<file path="src/rtl/dtc_vote_collector.sv">
// Majority-vote reducer for the classifier label stream: one winning class per window of labels.
// Optional DTC_VOTE_CONF_EN adds the out_conf port carrying the winning count.
module dtc_vote_collector #(
   parameter int unsigned CLS_W  = 3,
   parameter int unsigned WINDOW = 16
) (
   input  logic             clk,
   input  logic             rst_n,
   input  logic             in_valid,
   output logic             in_ready,
   input  logic [CLS_W-1:0] in_cls,
   input  logic             flush,
   output logic             out_valid,
   input  logic             out_ready,
   output logic [CLS_W-1:0] out_cls
`ifdef DTC_VOTE_CONF_EN
   ,
   output logic [7:0]       out_conf
`endif
);

   localparam int unsigned NCLS    = 2 ** CLS_W;
   localparam logic [7:0]  WIN_CNT = 8'(WINDOW);

   typedef enum logic {StAccum, StReport} state_t;

   state_t           state;
   logic [7:0]       cnt [NCLS];
   logic [7:0]       cnt_nxt [NCLS];
   logic [7:0]       samples;
   logic [7:0]       samples_nxt;
   logic             accept;
   logic             close;
   logic [CLS_W-1:0] best_cls;
   logic [7:0]       best_cnt;

   assign accept = in_valid & in_ready;

   always_comb begin
      for (int unsigned i = 0; i < NCLS; i++) begin
         cnt_nxt[i] = cnt[i];
      end
      if (accept) begin
         cnt_nxt[in_cls] = cnt[in_cls] + 8'd1;
      end
      samples_nxt = samples + {7'd0, accept};
      close = (state == StAccum) &&
              ((accept && (samples_nxt == WIN_CNT)) || (flush && ((samples != 8'd0) || accept)));
   end

   // Strict compare keeps the lowest index on ties; counts include the closing beat.
   always_comb begin
      best_cls = '0;
      best_cnt = cnt_nxt[0];
      for (int unsigned i = 1; i < NCLS; i++) begin
         if (cnt_nxt[i] > best_cnt) begin
            best_cnt = cnt_nxt[i];
            best_cls = CLS_W'(i);
         end
      end
   end

   always_ff @(posedge clk or negedge rst_n) begin
      if (!rst_n) begin
         state     <= StAccum;
         in_ready  <= 1'b1;
         out_valid <= 1'b0;
         out_cls   <= '0;
`ifdef DTC_VOTE_CONF_EN
         out_conf  <= 8'd0;
`endif
         samples   <= 8'd0;
         for (int unsigned i = 0; i < NCLS; i++) begin
            cnt[i] <= 8'd0;
         end
      end else begin
         unique case (state)
            StAccum: begin
               if (accept) begin
                  samples <= samples_nxt;
                  for (int unsigned i = 0; i < NCLS; i++) begin
                     cnt[i] <= cnt_nxt[i];
                  end
               end
               if (close) begin
                  state     <= StReport;
                  in_ready  <= 1'b0;
                  out_valid <= 1'b1;
                  out_cls   <= best_cls;
`ifdef DTC_VOTE_CONF_EN
                  out_conf  <= best_cnt;
`endif
               end
            end
            StReport: begin
               if (out_ready) begin
                  state     <= StAccum;
                  in_ready  <= 1'b1;
                  out_valid <= 1'b0;
                  samples   <= 8'd0;
                  for (int unsigned i = 0; i < NCLS; i++) begin
                     cnt[i] <= 8'd0;
                  end
               end
            end
            default: state <= StAccum;
         endcase
      end
   end

endmodule
</file>
<file path="config.mk">
export PLATFORM = asap7
export DESIGN_NAME = dtc_vote_collector
export DESIGN_NICKNAME = d
export VERILOG_FILES = /design/src/rtl/dtc_vote_collector.sv
export SDC_FILE = /design/constraint.sdc
export NUM_CORES = 1
export LEC_CHECK = 0
export BUFFER_PORTS_ARGS = -buffer_cell BUFx4_ASAP7_75t_R
export CAP_MARGIN = 25
export CELL_PAD_IN_SITES_DETAIL_PLACEMENT = 1
export CELL_PAD_IN_SITES_GLOBAL_PLACEMENT = 1
export CORE_MARGIN = 1
export CORE_UTILIZATION = 40
export CORNER = TC
export DETAILED_ROUTE_END_ITERATION = 6
export HOLD_SLACK_MARGIN = 5.0
export PLACE_DENSITY = 0.66
export SYNTH_ARGS = -nofsm -noshare
export SYNTH_HDL_FRONTEND = slang
export SYNTH_SLANG_ARGS = --single-unit
</file>
<file path="constraint.sdc">
# times in ps, capacitances in fF
create_clock -name clk -period 1950 [get_ports clk]
set_input_delay 390 -clock clk [delete_from_list [all_inputs] [get_ports clk]]
set_output_delay 390 -clock clk [all_outputs]
set_load 2 [all_outputs]
</file>
==> flow_metrics.tcl, run 1 <==
set metrics [dict create \
    grt_overflow 0 \
    synth_async_sr_flop_share_pct 100 \
    pre_cts_ws_ps -24.3 \
    nets 1303 \
    synth_top_area_share_pct 19.9 \
    worst_path_max_delay_cell "AND3x1" \
    fillers 2421 \
    yosys.area.top_type "DFFASRHQNx1" \
    hold_slack_ps 59.5 \
    drive_above_1_share_pct 28.1 \
    final.setup_skew_ps 5.25 \
    cpPeakStageDelay_ps 58 \
    grt_max_degree 79 \
    synthCells 1228 \
    ff_latch_area_um2 29.6 \
    stdcell_area_um2 157 \
    clk_latency_ps 68 \
    cts_buffers 9 \
    cts.sinks 78 \
    hold_path_class "reg2reg" \
    cts_root_buf "BUFx4" \
    dp.cells 1423 \
    synthToLayoutAreaGrowth_pct 5.57 \
    outcome "complete, no violations" \
    ys_seq_area_share_pct 19.9 \
    startpoint_type "input port" \
    placed_area_um2 155 \
    clkTransAtPathRegs_ps 27 \
    dieHeight_um 21.3 \
    maxCapViolCount 0 \
    wl_per_cell_um 2.90 \
    max_freq_mhz 527 \
    final_cells 1442 \
    drtIter0Drc 328 \
    synth_common_cells "AO21x1, NAND2x1, OR3x1, OAI21x1, DFFASRHQNx1" \
    yosys.cell_types.count 52 \
    final_hold_viol_count 0 \
    slew_headroom_pct 4.42 \
    design.core.area_um2 369 \
    ys_warn_count 1 \
    tightest_slew_ps 306 \
    post-route-period-util_pct 97.3 \
    dp_hpwl_mm 3.20 \
    multiInputGateArea_um2 110 \
    slew_violations 0 \
    drt-total-wl_mm 4.18 \
    place_congestion 0.605 \
    port_buffers 12 \
    synth.most_common_cell "AO21x1" \
    die-area_um2 453 \
    via_per_inst 8.70 \
    fp.dieW_um 21.3 \
    syn_avg_cell_area_um2 0.121 \
    worstPathMaxFanout 25 \
    track_usage_pct 11.0 \
    synthTopCellsByArea "DFFASRHQNx1, AO21x1, OAI21x1" \
    pin_count 13 \
    final.min_clock_period_ps 1897 \
    vias 12500 \
    cp.required_ps 2012 \
    cts_max_path_buffers 2 \
    antenna_left 0 \
    drc_errors 0 \
    synth_area_um2 149 \
    h-tree-depth 3 \
    synthFlopType "DFFASRHQNx1" \
    rsz0062_at_grt "no" \
    setup_slack_ps 52.8 \
    grt_pass1_vias 11100 \
    diodes 0 \
    setup_viol 0 \
    drt_first_pass_iters 4 \
    start_util_pct 40.3 \
    worstSetupPathType "in2reg" \
    tritoncts "built" \
    arrival_ps 1959 \
    num_rows 71 \
    ys_seq_elements 78 \
    grt_pass1_wl_mm 6.30 \
    end_kind "flip-flop" \
]
-- cell families (layout without fill, tap and decap cells) --
group / Yosys count / count (layout) / share of synthesized area [%]
AND/OR/NAND/NOR: 488 / 488 / 30.6
AO/OA/AOI/OAI: 470 / 470 / 38.2
buffers and inverters: 141 / 136 / 6.10
flip-flops: 78 / 78 / 19.9
XOR/XNOR: 39 / 39 / 4.24
adder cells (fa/ha/maj): 11 / 11 / 0.971
other: 1 / 78 / 0.0294
-- per-stage QoR --
| step | setup TNS (ps) | utilization (%) |
|---|---|---|
| 3_5_place_dp | -72.4 | 42.1 |
| 2_1_floorplan | 0 | - |
| 6_report | 0 | 42.6 |
| 4_1_cts | 0 | 42.5 |
| 5_1_grt | 0 | 42.6 |
| 3_3_place_gp | -36.5 | 42.1 |
-- sequential cells by signal, summed over array words and instances (netlist names) --
name       flops
cnt           64
samples        8
out_cls        3
in_ready       1
out_valid      1
state          1
-- final cells by class --
class,instances,share of cell area [%]
Sequential cell,78,18.8
Tap cell,142,2.64
Inverter,62,1.74
Clock buffer,11,0.743
Multi-Input combinational cell,1008,70.1
Tie cell,78,2.17
Timing Repair Buffer,58,3.53
Clock inverter,5,0.260
-- worst max-delay path: cells and delay by family --
family | cells | cell delay [ps]
XOR/XNOR | 3 | 135
AND/OR/NAND/NOR | 16 | 625
buffers and inverters | 8 | 235
AO/OA/AOI/OAI | 17 | 551
-- layer usage --
layer | share of wire (%) | routed length, um | track usage (%) | up-vias
M4 | 6.9 | 287 | 1.06 | 34
M6 | 0 | 0 | 0 | 0
M1 | - | - | - | 4587
M3 | 51 | 2140 | 23.3 | 622
M7 | 0 | 0 | 0 | -
M2 | 41 | 1710 | 27.2 | 7297
M5 | 1.1 | 44 | 1.32 | 0
-- path summary, 6_finish.rpt --
path	from	to	slack [ps]	cells after the start
setup / recovery	in_cls[0]	out_cls[2]	53	44
hold / removal	out_valid	out_valid	59	1
setup reg to reg	cnt[18]	out_cls[2]	357	42
hold reg to reg	out_valid	out_valid	59	1
max in group asynchronous	rst_n	in_ready	1502	1
min in group asynchronous	rst_n	samples[2]	337	1
-- cells in the final DEF, fill, tap and decap left out, types with 23 or more instances in the layout --
cell         Yosys  layout
AO21x1         125     125
NAND2x1        108     108
OR3x1          102     102
OAI21x1         90      90
DFFASRHQNx1     78      78
TIEHIx1          1      78
AND2x2          76      76
NOR2x1          62      62
INVx1           61      61
OA21x2          59      59
AOI21x1         44      44
BUFx3           10      41
AND3x1          38      38
OA211x2         31      31
XNOR2x2         29      29
AO221x1         25      25
OR4x1           24      24
AND4x1          23      23
-- what timing repair did --
| item | 4_1_cts | 5_1_grt |
|---|---|---|
| resized for setup | 0 | 0 |
| hold buffers | 0 | 0 |
| setup endpoints to repair | 0 | 3 |
| endpoints found under the hold margin | 0 | 0 |
| setup buffers | 0 | 3 |
Power of run 1 is not shown: default switching activity piles up to over one toggle a cycle in this logic, so the estimate is an artifact.
==> inputs of run 2 (changes only) <==
--- a/config.mk
+++ b/config.mk
@@ -14,6 +14,7 @@
 export CORNER = TC
 export DETAILED_ROUTE_END_ITERATION = 6
 export HOLD_SLACK_MARGIN = 5.0
+export MAX_ROUTING_LAYER = M5
 export PLACE_DENSITY = 0.66
 export SYNTH_ARGS = -nofsm -noshare
 export SYNTH_HDL_FRONTEND = slang
==> run 2 against run 1 <==
Critical endpoint unchanged. Cell count unchanged. First-iteration DRC count shrank 8.2%. Design area hardly changed. Critical path type unchanged.
==> flow_metrics.tcl, run 2 (same netlist as run 1, synthesis figures left out) <==
set metrics [dict create \
    slew_headroom_pct 19.0 \
    tightest_slew_ps 259 \
    worstSetupPathType "in2reg" \
    port_buffers 12 \
    wl_m3_mm 2.15 \
    drt-total-wl_mm 4.18 \
    m4RoutedLength_um 323 \
    cts_max_path_buffers 2 \
    design.core.area_um2 369 \
    vias 12500 \
    cpPeakStageDelay_ps 67 \
    final.min_clock_period_ps 1906 \
    largest_register "cnt" \
    drtIter0Drc 301 \
    use_m4_pct 1.73 \
    h-tree-depth 3 \
    largest_reg_flops 64 \
    setup_viol 0 \
    tritoncts "built" \
    cts_root_buf "BUFx4" \
    final_hold_viol_count 0 \
    use_m2_pct 26.6 \
    drt_first_pass_iters 4 \
    nets 1303 \
    start_util_pct 40.3 \
    post-route-period-util_pct 97.7 \
    rsz0062_at_grt "no" \
    reg_top3 "cnt (64), samples (8), out_cls (3)" \
    worstHoldPathCells 1 \
    r2r_cells 43 \
    clkTransAtPathRegs_ps 28 \
    grt_max_degree 79 \
    place_congestion 0.671 \
    final_common_cell "AO21x1" \
    pin_count 13 \
    placed_area_um2 155 \
    hold_path_class "reg2reg" \
    startpoint_type "input port" \
    track_usage_pct 14.2 \
    wl_m2_mm 1.68 \
    min_from "out_valid" \
    arrival_ps 1955 \
    worst_path_max_delay_cell "OR5x1" \
    stdcell_area_um2 157 \
    worstReg2RegEnd "out_cls[2]" \
    worstPathMaxFanout 25 \
    grt_pass1_vias 11200 \
    drc_errors 0 \
    grt_overflow 0 \
    cp.required_ps 1999 \
    mostFrequentLayoutCells "AO21x1, NAND2x1, OR3x1" \
    dieHeight_um 21.3 \
    final.setup_skew_ps 5.34 \
    wl_per_cell_um 2.90 \
    fp.dieW_um 21.3 \
    die-area_um2 453 \
    hold_path_end "out_valid" \
    dp_hpwl_mm 3.20 \
    end_kind "flip-flop" \
    outcome "complete, no violations" \
    setup_tns_ps 0 \
    final_cells 1442 \
    grt_pass1_wl_mm 6.31 \
    synthToLayoutAreaGrowth_pct 5.63 \
    grt_busiest_layer "M2" \
    drive_above_1_share_pct 28.1 \
    slew_violations 0 \
    reg2reg_slack_ps 355 \
    antenna_left 0 \
    num_rows 71 \
    cts_resized 0 \
    via_per_inst 8.65 \
    clk_latency_ps 68 \
    diodes 0 \
    dp.cells 1423 \
    maxCapViolCount 0 \
    rr_startpoint "cnt[18]" \
    cts_buffers 9 \
    use_m3_pct 23.4 \
    cts.sinks 78 \
    max_freq_mhz 525 \
]
## run 2: cell count changes in the layout (fill, tap and decap cells not counted)
cell	previous run	this run
BUFx10	0	1
BUFx2	1	0
BUFx8	1	0
INVx3	3	2
INVx4	1	2
INVx6	0	1
## run 2: repair_timing
action,4_1_cts,5_1_grt
hold buffers,0,0
endpoints found under the setup margin,0,3
endpoints found under the hold margin,0,0
setup buffers,0,3
## run 2: critical path: cells and delay by family
family / cells / cell delay, ps
AOI/OAI and AO/OA: 19 / 587
xor gates and xnor gates: 3 / 126
adders and majority gates: 1 / 24
buffers and inverters: 8 / 235
and+or+nand+nor: 15 / 561
## run 2: metal layers
layer / part of all wire, % / up-vias
M1: - / 4587
M2: 40 / 7192
M3: 52 / 656
M4: 7.7 / 36
M5: 0.65 / 0
M6: 0 / 0
M7: 0 / -
## run 2: how the worst max path moves through the flow
| stage | start | end | slack [ps] | cells after the start |
|---|---|---|---|---|
| after floorplan | in_cls[1] | out_cls[0] | 66 | 46 |
| after detailed placement | in_cls[0] | out_cls[2] | -20 | 43 |
| after global placement | in_cls[0] | out_cls[1] | -11 | 41 |
| after CTS | in_cls[0] | out_cls[1] | 47 | 43 |
| final | in_cls[0] | out_cls[2] | 44 | 46 |
| after global routing | in_cls[0] | out_cls[1] | 9 | 46 |
## run 2: area by class of cell
class | count | area (um^2)
fill | 2401 | 212
timing repair buffer | 58 | 5.54
tie | 78 | 3.41
multi-input combinational | 1008 | 110
tap | 142 | 4.14
inverter | 62 | 2.73
sequential | 78 | 29.6
clock inverter | 6 | 0.539
clock buffer | 10 | 1.12
## run 2: per-stage QoR
| stage | setup slack (ps) | util (%) | hold slack, ps |
|---|---|---|---|
| 5_1_grt | 9.28 | 42.6 | 61.0 |
| 2_1_floorplan | 66.2 | - | 56.7 |
| 4_1_cts | 47.4 | 42.5 | 58.7 |
| 6_report | 44.2 | 42.6 | 59.0 |
| 3_3_place_gp | -11.2 | 42.1 | 58.7 |
| 3_5_place_dp | -19.9 | 42.1 | 59.5 |
Power of run 2 is left out for the same reason.
